## src/rtl/node_pack_upsize_pkg.sv

```systemverilog
// Shared defaults and helpers for the narrow-to-wide packing node.
package node_pkg;

  localparam int unsigned DEF_WIDTH = 32;
  localparam int unsigned DEF_RATIO = 4;

  // Lane counter width: enough to index RATIO lanes, never narrower than one bit.
  function automatic int unsigned cnt_w(input int unsigned ratio);
    int unsigned w;
    w = $clog2(ratio);
    return (w < 1) ? 1 : w;
  endfunction

endpackage

```

## src/rtl/node_pack_upsize_if.sv

```systemverilog
// Upstream narrow and downstream wide valid/ready signals of the packing node.
interface node_pack_upsize_if
  import node_pkg::*;
#(
  parameter int unsigned WIDTH = DEF_WIDTH,
  parameter int unsigned RATIO = DEF_RATIO
);

  logic [WIDTH-1:0]       data_in;
  logic                   up_last_in;
  logic                   up_valid_in;
  logic                   up_ready_out;
  logic [WIDTH*RATIO-1:0] data_out;
  logic [RATIO-1:0]       keep_out;
  logic                   last_out;
  logic                   dn_valid_out;
  logic                   dn_ready_in;

  // Packing node side.
  modport slave (
    input  data_in, up_last_in, up_valid_in, dn_ready_in,
    output up_ready_out, data_out, keep_out, last_out, dn_valid_out
  );

  // Environment side: drives narrow beats, consumes wide words.
  modport master (
    output data_in, up_last_in, up_valid_in, dn_ready_in,
    input  up_ready_out, data_out, keep_out, last_out, dn_valid_out
  );

endinterface

```

## src/rtl/node_pack_upsize_lane_acc.sv

```systemverilog
// Partial-word accumulator: lanes 0..RATIO-2, their keep bits and the lane counter.
module pack_lane_acc
  import node_pkg::*;
#(
  parameter int unsigned WIDTH = DEF_WIDTH,
  parameter int unsigned RATIO = DEF_RATIO,
  localparam int unsigned CNT_W = cnt_w(RATIO),
  localparam int unsigned ACC_W = WIDTH * (RATIO - 1)
) (
  input  logic             clk,
  input  logic             rst,
  input  logic             beat_fire,
  input  logic             beat_last,
  input  logic [WIDTH-1:0] beat_data,
  output logic [CNT_W-1:0] cnt,
  output logic [ACC_W-1:0] acc_data,
  output logic [RATIO-2:0] acc_keep,
  output logic             complete_c
);

  logic [CNT_W-1:0] cnt_d;
  logic [ACC_W-1:0] acc_data_d;
  logic [RATIO-2:0] acc_keep_d;

  // A beat closes the word when it fills the top lane or carries last.
  assign complete_c = (cnt == CNT_W'(RATIO - 1)) | beat_last;

  // Next-state: store a non-closing beat in lane cnt, or empty out on a closing beat.
  always_comb begin
    cnt_d      = cnt;
    acc_data_d = acc_data;
    acc_keep_d = acc_keep;
    if (beat_fire) begin
      if (complete_c) begin
        cnt_d      = '0;
        acc_data_d = '0;
        acc_keep_d = '0;
      end else begin
        for (int k = 0; k < int'(RATIO) - 1; k++) begin
          if (cnt == CNT_W'(k)) begin
            acc_data_d[k*WIDTH +: WIDTH] = beat_data;
            acc_keep_d[k]                = 1'b1;
          end
        end
        cnt_d = cnt + CNT_W'(1);
      end
    end
  end

  // Accumulator state register with synchronous reset.
  always_ff @(posedge clk) begin
    if (rst) begin
      cnt      <= '0;
      acc_data <= '0;
      acc_keep <= '0;
    end else begin
      cnt      <= cnt_d;
      acc_data <= acc_data_d;
      acc_keep <= acc_keep_d;
    end
  end

endmodule

```

## src/rtl/node_pack_upsize.sv

```systemverilog
// Valid/ready width upsizer: packs RATIO narrow beats (or fewer, on last) into one wide word.
module node_pack_upsize
  import node_pkg::*;
#(
  parameter int unsigned WIDTH = DEF_WIDTH,
  parameter int unsigned RATIO = DEF_RATIO
) (
  input logic               clk,
  input logic               rst,
  node_pack_upsize_if.slave bus
);

  localparam int unsigned CNT_W  = cnt_w(RATIO);
  localparam int unsigned WORD_W = WIDTH * RATIO;
  localparam int unsigned ACC_W  = WIDTH * (RATIO - 1);

  typedef logic [RATIO-1:0]  keep_t;
  typedef logic [WORD_W-1:0] word_t;

  logic             up_ready_c;
  logic             up_fire_c;
  logic             dn_fire_c;
  logic             complete_c;
  logic [CNT_W-1:0] cnt;
  logic [ACC_W-1:0] acc_data;
  logic [RATIO-2:0] acc_keep;

  word_t word_c;
  keep_t keep_c;

  word_t data_q, data_d;
  keep_t keep_q, keep_d;
  logic  last_q, last_d;
  logic  valid_q, valid_d;

  // Ready looks only at the output register and downstream ready, never at upstream valid.
  assign up_ready_c = ~rst & (~valid_q | bus.dn_ready_in);
  assign up_fire_c  = bus.up_valid_in & up_ready_c;
  assign dn_fire_c  = valid_q & bus.dn_ready_in;

  pack_lane_acc #(
    .WIDTH (WIDTH),
    .RATIO (RATIO)
  ) u_acc (
    .clk        (clk),
    .rst        (rst),
    .beat_fire  (up_fire_c),
    .beat_last  (bus.up_last_in),
    .beat_data  (bus.data_in),
    .cnt        (cnt),
    .acc_data   (acc_data),
    .acc_keep   (acc_keep),
    .complete_c (complete_c)
  );

  // Closing word: accumulated lanes (zero above cnt) with the incoming beat in lane cnt.
  always_comb begin
    word_c = WORD_W'(acc_data);
    keep_c = RATIO'(acc_keep);
    for (int k = 0; k < int'(RATIO); k++) begin
      if (cnt == CNT_W'(k)) begin
        word_c[k*WIDTH +: WIDTH] = bus.data_in;
        keep_c[k]                = 1'b1;
      end
    end
  end

  // Output register next-state: load a closed word, else drop valid once consumed.
  always_comb begin
    data_d  = data_q;
    keep_d  = keep_q;
    last_d  = last_q;
    valid_d = valid_q;
    if (up_fire_c && complete_c) begin
      data_d  = word_c;
      keep_d  = keep_c;
      last_d  = bus.up_last_in;
      valid_d = 1'b1;
    end else if (dn_fire_c) begin
      valid_d = 1'b0;
    end
  end

  // Output register with synchronous reset; discards any pending word.
  always_ff @(posedge clk) begin
    if (rst) begin
      data_q  <= '0;
      keep_q  <= '0;
      last_q  <= 1'b0;
      valid_q <= 1'b0;
    end else begin
      data_q  <= data_d;
      keep_q  <= keep_d;
      last_q  <= last_d;
      valid_q <= valid_d;
    end
  end

  assign bus.up_ready_out = up_ready_c;
  assign bus.data_out     = data_q;
  assign bus.keep_out     = keep_q;
  assign bus.last_out     = last_q;
  assign bus.dn_valid_out = valid_q;

endmodule

```

## src/flat_wrapper.sv

```systemverilog
// flat-port wrapper written by rule: the top's interface ports become plain ports
module node_pack_upsize_flat import node_pkg::*;
#(
  parameter int unsigned WIDTH = DEF_WIDTH,
  parameter int unsigned RATIO = DEF_RATIO
)
  (clk, rst, bus_data_in, bus_up_last_in, bus_up_valid_in, bus_dn_ready_in, bus_up_ready_out, bus_data_out, bus_keep_out, bus_last_out, bus_dn_valid_out);
  node_pack_upsize_if #(.WIDTH(WIDTH), .RATIO(RATIO)) bus_i ();
  input logic clk;
  input logic rst;
  input wire logic [$bits(bus_i.data_in)-1:0] bus_data_in;
  input wire logic [$bits(bus_i.up_last_in)-1:0] bus_up_last_in;
  input wire logic [$bits(bus_i.up_valid_in)-1:0] bus_up_valid_in;
  input wire logic [$bits(bus_i.dn_ready_in)-1:0] bus_dn_ready_in;
  output wire logic [$bits(bus_i.up_ready_out)-1:0] bus_up_ready_out;
  output wire logic [$bits(bus_i.data_out)-1:0] bus_data_out;
  output wire logic [$bits(bus_i.keep_out)-1:0] bus_keep_out;
  output wire logic [$bits(bus_i.last_out)-1:0] bus_last_out;
  output wire logic [$bits(bus_i.dn_valid_out)-1:0] bus_dn_valid_out;
  assign bus_i.data_in = bus_data_in;
  assign bus_i.up_last_in = bus_up_last_in;
  assign bus_i.up_valid_in = bus_up_valid_in;
  assign bus_i.dn_ready_in = bus_dn_ready_in;
  assign bus_up_ready_out = bus_i.up_ready_out;
  assign bus_data_out = bus_i.data_out;
  assign bus_keep_out = bus_i.keep_out;
  assign bus_last_out = bus_i.last_out;
  assign bus_dn_valid_out = bus_i.dn_valid_out;
  node_pack_upsize #(.WIDTH(WIDTH), .RATIO(RATIO)) u_core (.clk(clk), .rst(rst), .bus(bus_i));
endmodule
```

## config.mk

```make
export PLATFORM = asap7
export DESIGN_NAME = node_pack_upsize_flat
export DESIGN_NICKNAME = d
export VERILOG_FILES = /design/src/rtl/node_pack_upsize_pkg.sv /design/src/rtl/node_pack_upsize_if.sv /design/src/rtl/node_pack_upsize_lane_acc.sv /design/src/rtl/node_pack_upsize.sv /design/src/flat_wrapper.sv
export SDC_FILE = /design/constraint.sdc
export NUM_CORES = 1
export LEC_CHECK = 0
export BUFFER_PORTS_ARGS = -buffer_cell BUFx2_ASAP7_75t_R
export CAP_MARGIN = 20
export CORE_ASPECT_RATIO = 1.1
export CORE_MARGIN = 2
export CORE_UTILIZATION = 32
export CORNER = BC
export CTS_CLUSTER_SIZE = 25
export DETAILED_ROUTE_END_ITERATION = 10
export PLACE_DENSITY = 0.54
export SYNTH_ARGS = -nofsm -noshare
export SYNTH_HDL_FRONTEND = slang
export SYNTH_SLANG_ARGS = --single-unit
```

## constraint.sdc

```tcl
# times in ps, capacitances in fF
create_clock -name clk -period 420 [get_ports clk]
set_clock_uncertainty 10 [all_clocks]
set_input_delay 42 -clock clk [delete_from_list [all_inputs] [get_ports clk]]
set_output_delay 42 -clock clk [all_outputs]
set_load 1 [all_outputs]
```

==> results.yml, run 1 <==
power:
  p_switching_mw: 0.465
  vdd_drop_max_uv: 4970
  cellLeakagePower_nw: 111
  p_clk_share_pct: 40.4
  seqPwrFrac_pct: 47.1
  pwr-share-comb_pct: 12.5
  switching_share_pct: 24.6
  pwr_density_cell_nw_per_um2: 10100
  intPower_mw: 1.43
clock_network:
  cts_tree: "done"
  insertion_delay_ps: 63
  postCtsSetupRepairBufs: 0
  post_cts_resize_count: 0
  clkSlewWorstSetupHoldPaths_ps: 16
  cts_root_buf: "BUFx8"
  numCtsBuffers: 15
  clock_tree.buffer_depth: 3
  htreeDepth: 1
  hold_buffers: 66
  clkSinkCount: 235
finish:
  multi_input_area_um2: 79.2
  area_growth_pct: 12.5
  diodes: 0
  drive_above_1_share_pct: 35.5
  fin_nets: 1427
  fillCellCount: 2366
  register_area_um2: 68.6
worst_setup_path:
  arrival_ps: 351
  reg2reg_slack_ps: 117
  reg2regPathDepth: 5
  cp-start-kind: "flop"
  crit_path_max_incr_delay_ps: 44
  end_kind: "flop"
  crit_path_cell_trace: "OR2x2 > AND3x4 > BUFx6f > AO21x1 > OA211x2"
  worst_r2r_endpoint: "u_core.bus.data_out[45]$_SDFFE_PP0P_"
  r2r-start: "u_core.bus.dn_valid_out$_SDFFE_PP0P_"
  path_max_fanout: 74
  worstSetupPathType: "reg2reg"
  crit_required_ps: 467
  crit_slowest_cell: "AO21x1"
floorplan:
  die_h_um: 27.9
  dieArea_um2: 717
  num_rows: 87
  core-area_um2: 509
  io_pins: 172
  die_x_um: 25.7
  start_util_pct: 32.6
timing:
  fmax_ghz: 3.30
  tightest_slew_ps: 242
  hold_viol_final: 0
  slew_viol_final: 0
  finalSetupViolations: 0
  min_period_over_period_pct: 72.2
  setup_tns_ps: 0
  holdWs_ps: 3.99
  period_minus_slack_ps: 303
  rsz0062_at_grt: "false"
  setup_ws_ps: 117
  relSlewSlack_pct: 24.3
yosys:
  ys_types: 26
  seq_area_frac_synth_pct: 41.3
  synth.top_cell.area_share_pct: 41.3
  yosysMostFrequentCell: "DFFHQNx1"
  syn-cell-area_um2: 166
  synth.area.top_cells: "DFFHQNx1 (41%), AOI211x1 (10%), OA21x2 (6.3%)"
  synth_top_area_cell: "DFFHQNx1"
  synth_common_cells: "DFFHQNx1 (235), INVx1 (170), OA21x2 (103), AOI211x1 (99), AO21x1 (98)"
  synth_warnings: 1
  avgSynthCellArea_um2: 0.134
  async_flop_share_pct: 0
  yosys_most_used_dff: "DFFHQNx1"
  syn_inst: 1240
  postSynthNetCount: 1277
  ys_ff_latch: 235
job:
  drv_cap: 0
route:
  viasPerCell: 7.57
  firstDrtPassIters: 4
  drc: 0
  drtAntennaViolNets: 0
  finalWirelength_um: 4360
  detail_route.wl_per_cell_um: 2.78
  drt-initial-drc-count: 280
  routed-via-count: 11900
grt:
  grt_pass1_wl_um: 6520
  grt_max_degree: 149
  first_global_vias: 10900
  track_usage_pct: 7.05
  gr-total-overflow: 0
placed_design:
  portBuffers: 171
  globalplace.congestion: 0.550
  pre_cts_slack_ps: 141
  dpl.hpwl_um: 2820
run_status:
  status: "completed"
min_path:
  holdPathEnd: "u_core.bus.data_out[126]$_SDFFE_PP0P_"
  holdCritStartpoint: "bus_data_in[30]"
  hold_depth: 4
  hold_path.class: "in2reg"
cells by family (layout without fill, tap and decap cells):
logic type | count (synthesis) | count (layout) | synth area share [%]
flops | 235 | 235 | 41.3
compound gates | 493 | 493 | 36.0
simple gates | 216 | 216 | 11.5
buf+inv | 296 | 454 | 11.2
flip-flops by register name (all words and copies together) (netlist names):
name	flops
u_core.bus.data_out	128
u_core.u_acc.acc_data	96
u_core.bus.keep_out	4
u_core.u_acc.acc_keep	3
u_core.u_acc.cnt	2
u_core.bus.dn_valid_out	1
u_core.bus.last_out	1
per-layer routing:
layer  wire length [µm]  track usage [%]  vias to the layer above
M7                    0                0                        -
M5                  145             1.50                        0
M1                    -                -                     4594
M2                 1720             15.7                     6649
M6                    0                0                        0
M4                  355             2.37                      110
M3                 2140             14.5                      545
metrics by stage:
step,area (µm²),utilization [%],std cells,power (mW)
floorplan,166,-,1240,1.10
global placement,175,34.5,1481,1.14
detailed placement,175,34.5,1481,1.14
CTS,187,36.7,1572,1.90
global route,187,36.7,1572,1.94
finish,187,36.7,1572,1.89
worst max path at each step:
stage / endpoint / cells after the start / start / slack, ps
detailed placement: u_core.u_acc.acc_data[13]$_SDFFE_PP0P_ / 5 / u_core.u_acc.cnt[1]$_SDFFE_PP0P_ / 141
CTS: u_core.u_acc.acc_data[8]$_SDFFE_PP0P_ / 5 / u_core.u_acc.cnt[1]$_SDFFE_PP0P_ / 143
floorplan: u_core.u_acc.acc_data[47]$_SDFFE_PP0P_ / 8 / u_core.u_acc.cnt[1]$_SDFFE_PP0P_ / 224
finish: u_core.bus.data_out[45]$_SDFFE_PP0P_ / 5 / u_core.bus.dn_valid_out$_SDFFE_PP0P_ / 117
global route: u_core.bus.data_out[76]$_SDFFE_PP0P_ / 5 / u_core.bus.dn_valid_out$_SDFFE_PP0P_ / 125
global placement: u_core.u_acc.acc_data[13]$_SDFFE_PP0P_ / 5 / u_core.u_acc.cnt[1]$_SDFFE_PP0P_ / 142
layout make-up:
type / instances / area share, %
Sequential cell: 235 / 36.7
Clock inverter: 2 / 0.0780
Clock buffer: 23 / 3.52
Multi-Input combinational cell: 709 / 42.4
Tap cell: 174 / 2.72
Timing Repair Buffer: 258 / 10.6
Inverter: 171 / 4.02
critical path, delay by kind of cell, from the launching register on:
kind | cells | cell delay [ps]
flops | 1 | 43
compound gates | 2 | 69
simple gates | 2 | 65
buf+inv | 1 | 32
power groups by stage:
stage	clock network, mW	registers [mW]	logic [mW]
floorplan	0	0.918	0.181
global placement	0	0.919	0.225
detailed placement	0	0.919	0.225
CTS	0.773	0.893	0.239
global route	0.796	0.892	0.250
finish	0.764	0.892	0.236
placed cells by master (no fill, tap or decap):
cell	count
NAND2x2	3
AOI21x1	65
OA21x2	103
NOR2x1	70
NAND2x1	1
OR5x2	1
OA211x2	64
BUFx3	10
BUFx2	238
AND3x4	1
AND4x1	4
OR3x1	1
BUFx4f	1
AND3x1	96
INVx3	3
NOR2x2	1
OAI22x1	32
BUFx16f	12
AND5x1	1
AO21x1	98
OR2x2	2
BUFx6f	11
AO32x1	32
INVx1	170
DFFHQNx2	2
DFFHQNx1	233
BUFx24	3
AND2x2	35
BUFx8	3
AOI211x1	99
BUFx12	3
Power figures use the tool's default switching activity.
==> run 2: changes to the inputs <==
--- a/config.mk
+++ b/config.mk
@@ -13,7 +13,7 @@
 export CORNER = BC
 export CTS_CLUSTER_SIZE = 25
 export DETAILED_ROUTE_END_ITERATION = 10
-export PLACE_DENSITY = 0.54
+export PLACE_DENSITY = 0.56
 export SYNTH_ARGS = -nofsm -noshare
 export SYNTH_HDL_FRONTEND = slang
 export SYNTH_SLANG_ARGS = --single-unit
==> constraint.sdc (replaced) <==
# times in ps, capacitances in fF
create_clock -name clk -period 260 [get_ports clk]
set_clock_uncertainty 10 [all_clocks]
set_input_delay 26 -clock clk [delete_from_list [all_inputs] [get_ports clk]]
set_output_delay 26 -clock clk [all_outputs]
set_load 1 [all_outputs]
==> results.yml, run 2 (same netlist as run 1, synthesis figures left out) <==
run_status:
  status: "complete, but fails checks"
  violations: "setup timing"
grt:
  track_usage_pct: 7.15
  first_global_vias: 11300
  grt_max_degree: 101
  gr-total-overflow: 0
  grt_pass1_wl_um: 6630
worst_setup_path:
  path_max_fanout: 74
  reg2reg_slack_ps: -46
  crit_slowest_cell: "AO21x1"
  end_kind: "flop"
  crit_path_max_incr_delay_ps: 60
  crit_path_cell_trace: "OR2x2 > AND3x4 > BUFx24 > AO21x1 > NOR2x1"
  worstSetupPathType: "reg2reg"
  crit_required_ps: 303
  cp-start-kind: "flop"
  arrival_ps: 349
finish:
  final_cell_mix: "BUFx2 (297), DFFHQNx1 (233), INVx1 (170), OA21x2 (103), AOI211x1 (99)"
  final_cell_area_um2: 193
  final_common_cell: "BUFx2"
  largest_reg_flops: 128
  fillCellCount: 2422
  instances_no_fill: 1647
  drive_above_1_share_pct: 38.8
  fin_nets: 1503
  area_growth_pct: 16.0
  diodes: 0
route:
  detail_route.wl_per_cell_um: 2.66
  firstDrtPassIters: 4
  finalWirelength_um: 4390
  wl_m3_um: 2170
  wl_m2_um: 1700
  viasPerCell: 7.47
  wl_m4_um: 360
  drtAntennaViolNets: 0
  routed-via-count: 12300
  drt-initial-drc-count: 319
  drc: 0
timing:
  setup_ws_ps: -46.2
  slew_viol_final: 0
  hold_viol_final: 0
  min_period_over_period_pct: 118
  period_minus_slack_ps: 306
  tightest_slew_ps: 305
  rsz0062_at_grt: "false"
  fmax_ghz: 3.27
  finalSetupViolations: 57
  holdWs_ps: 3.69
  relSlewSlack_pct: 4.60
power:
  cellLeakagePower_nw: 117
  p_clk_share_pct: 37.2
  pwr_density_cell_nw_per_um2: 15200
  vdd_drop_max_uv: 8990
  intPower_mw: 2.19
  total_power_mw: 2.93
  switching_share_pct: 25.3
  seqPwrFrac_pct: 49.2
  p_switching_mw: 0.741
  pwr-share-comb_pct: 13.6
placed_design:
  pre_cts_slack_ps: 34.0
  portBuffers: 171
  place_area_um2: 178
  globalplace.congestion: 0.544
  dp_cells: 1496
  dpl.hpwl_um: 2930
clock_network:
  cts_tree: "done"
  clkSinkCount: 235
  numCtsBuffers: 15
  post_cts_resize_count: 0
  clkSlewWorstSetupHoldPaths_ps: 13
  clock_tree.buffer_depth: 3
  cts_root_buf: "BUFx8"
  htreeDepth: 1
  insertion_delay_ps: 63
floorplan:
  core-area_um2: 509
  start_util_pct: 32.6
  num_rows: 87
  die_h_um: 27.9
  die_x_um: 25.7
  io_pins: 172
  dieArea_um2: 717
min_path:
  hold_path.class: "in2reg"
job:
  drv_cap: 0
-- run 2: cell count changes in the layout (fill, tap and decap cells not counted) --
cell,before,now
BUFx2,238,297
BUFx3,10,22
BUFx6f,11,15
BUFx4f,1,3
INVx3,3,1
BUFx24,3,2
INVx5,0,1
-- run 2: worst paths after layout --
kind	start	end	cells after the start
worst min-delay path	bus_data_in[9]	u_core.bus.data_out[105]$_SDFFE_PP0P_	5
worst min register to register	u_core.bus.data_out[3]$_SDFFE_PP0P_	u_core.bus.data_out[3]$_SDFFE_PP0P_	1
worst max register to register	u_core.bus.dn_valid_out$_SDFFE_PP0P_	u_core.u_acc.acc_keep[2]$_SDFFE_PP0P_	5
worst max-delay path	u_core.bus.dn_valid_out$_SDFFE_PP0P_	u_core.u_acc.acc_keep[2]$_SDFFE_PP0P_	5
-- run 2: final cells by class --
class	count	area (µm²)	area share, %
inverters	171	7.51	3.90
repair buffers	334	26.5	13.8
well taps	174	5.07	2.64
flip-flops and latches	235	68.6	35.6
clock buffers	23	5.57	2.89
multi-input cells	709	79.2	41.2
clock inverters	1	0.102	0.0530
-- run 2: metrics by stage --
step                setup TNS [ps]  util, %
finish                       -1491     37.9
global placement                 0     34.9
CTS                              0     37.8
global route                     0     37.9
floorplan                        0        -
detailed placement               0     34.9
-- run 2: worst max-delay path, delay by kind of cell, from the launching register on --
kind | cells | cell delay (ps)
buffers and inverters | 1 | 25
AOI/OAI and AO/OA | 1 | 60
and+or+nand+nor | 3 | 67
DFF | 1 | 43
-- run 2: routing by layer --
| metal | part of all wire (%) | vias up | global-route usage (%) |
|---|---|---|---|
| M1 | - | 4745 | - |
| M4 | 8.2 | 106 | 2.42 |
| M7 | 0 | - | 0 |
| M3 | 49 | 588 | 14.8 |
| M5 | 3.6 | 0 | 1.68 |
| M2 | 39 | 6861 | 15.8 |
| M6 | 0 | 0 | 0 |
-- run 2: what timing repair did --
item,in CTS,in global routing
setup endpoints to repair,0,18
hold endpoints to repair,49,0
setup buffers,0,3
hold buffers,124,0
-- run 2: power by group through the flow --
stage          Combinational (mW)  Sequential (mW)  Clock, mW
3_5_place_dp                0.370             1.49          0
5_1_grt                     0.422             1.44       1.14
6_report                    0.400             1.44       1.09
4_1_cts                     0.402             1.44       1.10
3_3_place_gp                0.370             1.49          0
2_1_floorplan               0.292             1.48          0
==> run 3: changes to the inputs <==
==> constraint.sdc (replaced) <==
# times in ps, capacitances in fF
create_clock -name clk -period 250 [get_ports clk]
set_clock_uncertainty 10 [all_clocks]
set_input_delay 25 -clock clk [delete_from_list [all_inputs] [get_ports clk]]
set_output_delay 25 -clock clk [all_outputs]
set_load 1 [all_outputs]
==> results.yml, run 3 (same netlist as run 1, synthesis figures left out) <==
power:
  intPower_mw: 2.32
  pwr_density_cell_nw_per_um2: 16100
  vdd_drop_max_uv: 8990
  switching_share_pct: 25.4
  p_switching_mw: 0.792
  cellLeakagePower_nw: 117
  pwr-share-comb_pct: 13.3
  p_clk_share_pct: 38.6
  seqPwrFrac_pct: 48.1
clock_network:
  cts_root_buf: "BUFx8"
  numCtsBuffers: 15
  clock_tree.buffer_depth: 3
  clkSlewWorstSetupHoldPaths_ps: 14
  post_cts_resize_count: 0
  clkSinkCount: 235
  hold_buffers: 131
  postCtsSetupRepairBufs: 0
  insertion_delay_ps: 64
  cts_tree: "done"
  htreeDepth: 1
timing:
  min_period_over_period_pct: 92.4
  hold_viol_final: 0
  setup_ws_ps: 18.9
  finalSetupViolations: 0
  tightest_slew_ps: 182
  rsz0062_at_grt: "false"
  relSlewSlack_pct: 43.3
  fmax_ghz: 4.33
  setup_tns_ps: 0
  period_minus_slack_ps: 231
  slew_viol_final: 0
route:
  drt-initial-drc-count: 342
  wl_m4_um: 353
  drc: 0
  firstDrtPassIters: 4
  drtAntennaViolNets: 0
  finalWirelength_um: 4410
  routed-via-count: 12400
  wl_m2_um: 1720
  wl_m3_um: 2180
  detail_route.wl_per_cell_um: 2.66
  viasPerCell: 7.47
finish:
  area_growth_pct: 16.3
  largest_reg_flops: 128
  fin_nets: 1512
  final_util_pct: 38.0
  drive_above_1_share_pct: 39.2
  final_common_cell: "BUFx2"
  fillCellCount: 2354
  final_cell_mix: "BUFx2 (304), DFFHQNx1 (233), INVx1 (170), OA21x2 (103), AOI211x1 (99)"
  diodes: 0
placed_design:
  portBuffers: 171
  dpl.hpwl_um: 2940
  globalplace.congestion: 0.546
  pre_cts_slack_ps: 25.3
floorplan:
  die_x_um: 25.7
  dieArea_um2: 717
  start_util_pct: 32.6
  die_h_um: 27.9
  io_pins: 172
  core-area_um2: 509
  num_rows: 87
worst_setup_path:
  path_max_fanout: 29
  cp-start-kind: "flop"
  crit_required_ps: 296
  reg2reg_slack_ps: 19
  crit_path_cell_trace: "OR2x2 > AND3x4 > NAND2x2 > BUFx3 > AO32x1 > BUFx2"
  end_kind: "flop"
  crit_buf_inv: 2
  crit_path_max_incr_delay_ps: 43
  cp_top_family: "simple AND/OR/NAND/NOR gates"
  arrival_ps: 277
  worstSetupPathType: "reg2reg"
  crit_slowest_cell: "DFFHQNx1"
min_path:
  hold_path.class: "in2reg"
run_status:
  status: "completed"
grt:
  gr-total-overflow: 0
  track_usage_pct: 7.11
  grt_max_degree: 111
  grt_pass1_wl_um: 6620
  first_global_vias: 11400
job:
  drv_cap: 0
[run 3: changes by cell type in the layout (fill, tap and decap cells not counted)]
| cell | before | now |
|---|---|---|
| BUFx2 | 297 | 304 |
| BUFx6f | 15 | 12 |
| CKINVDCx5p33 | 0 | 1 |
| INVx3 | 1 | 3 |
| BUFx3 | 22 | 27 |
| BUFx12 | 3 | 1 |
[run 3: final timing paths]
| kind | endpoint | startpoint | cells after the start |
|---|---|---|---|
| hold reg to reg | u_core.bus.data_out[19]$_SDFFE_PP0P_ | u_core.bus.data_out[19]$_SDFFE_PP0P_ | 1 |
| setup / recovery | u_core.bus.data_out[124]$_SDFFE_PP0P_ | u_core.bus.dn_valid_out$_SDFFE_PP0P_ | 6 |
| hold / removal | u_core.bus.data_out[110]$_SDFFE_PP0P_ | bus_data_in[14] | 5 |
| setup reg to reg | u_core.bus.data_out[124]$_SDFFE_PP0P_ | u_core.bus.dn_valid_out$_SDFFE_PP0P_ | 6 |
[run 3: worst min-delay path: cells and delay by family]
| family | cells | cell delay, ps |
|---|---|---|
| buffers and inverters | 4 | 50 |
| AOI/OAI and AO/OA | 1 | 13 |
[run 3: layer usage]
metal / GRT usage [%] / vias to the layer above / part of all wire (%)
M3: 14.7 / 587 / 49
M1: - / 4764 / -
M7: 0 / - / 0
M2: 15.7 / 6911 / 39
M6: 0 / 0 / 0
M4: 2.22 / 123 / 8.0
M5: 1.88 / 0 / 3.6
[run 3: area by class of cell]
cell class | count | area (µm²) | area share, %
clock buffers | 21 | 5.83 | 3.02
multi-input cells | 709 | 79.2 | 41.0
well taps | 174 | 5.07 | 2.63
flip-flops and latches | 235 | 68.6 | 35.5
clock inverters | 4 | 0.569 | 0.295
inverters | 171 | 7.51 | 3.89
repair buffers | 343 | 26.3 | 13.6
[run 3: power groups by stage]
stage	Clock (mW)	Combinational, mW	Sequential (mW)
2_1_floorplan	0	0.304	1.54
3_3_place_gp	0	0.382	1.54
3_5_place_dp	0	0.382	1.54
4_1_cts	1.22	0.417	1.50
5_1_grt	1.25	0.436	1.50
6_report	1.20	0.413	1.50
[run 3: metrics by stage]
| stage | power [mW] | instance area, µm² | hold slack [ps] | instances |
|---|---|---|---|---|
| 4_1_cts | 3.13 | 193 | 0.0286 | 1655 |
| 5_1_grt | 3.19 | 193 | 2.21 | 1657 |
| 3_3_place_gp | 1.93 | 177 | 30.3 | 1499 |
| 6_report | 3.11 | 193 | 4.18 | 1657 |
| 3_5_place_dp | 1.93 | 177 | 30.0 | 1499 |
| 2_1_floorplan | 1.85 | 166 | 17.6 | 1240 |
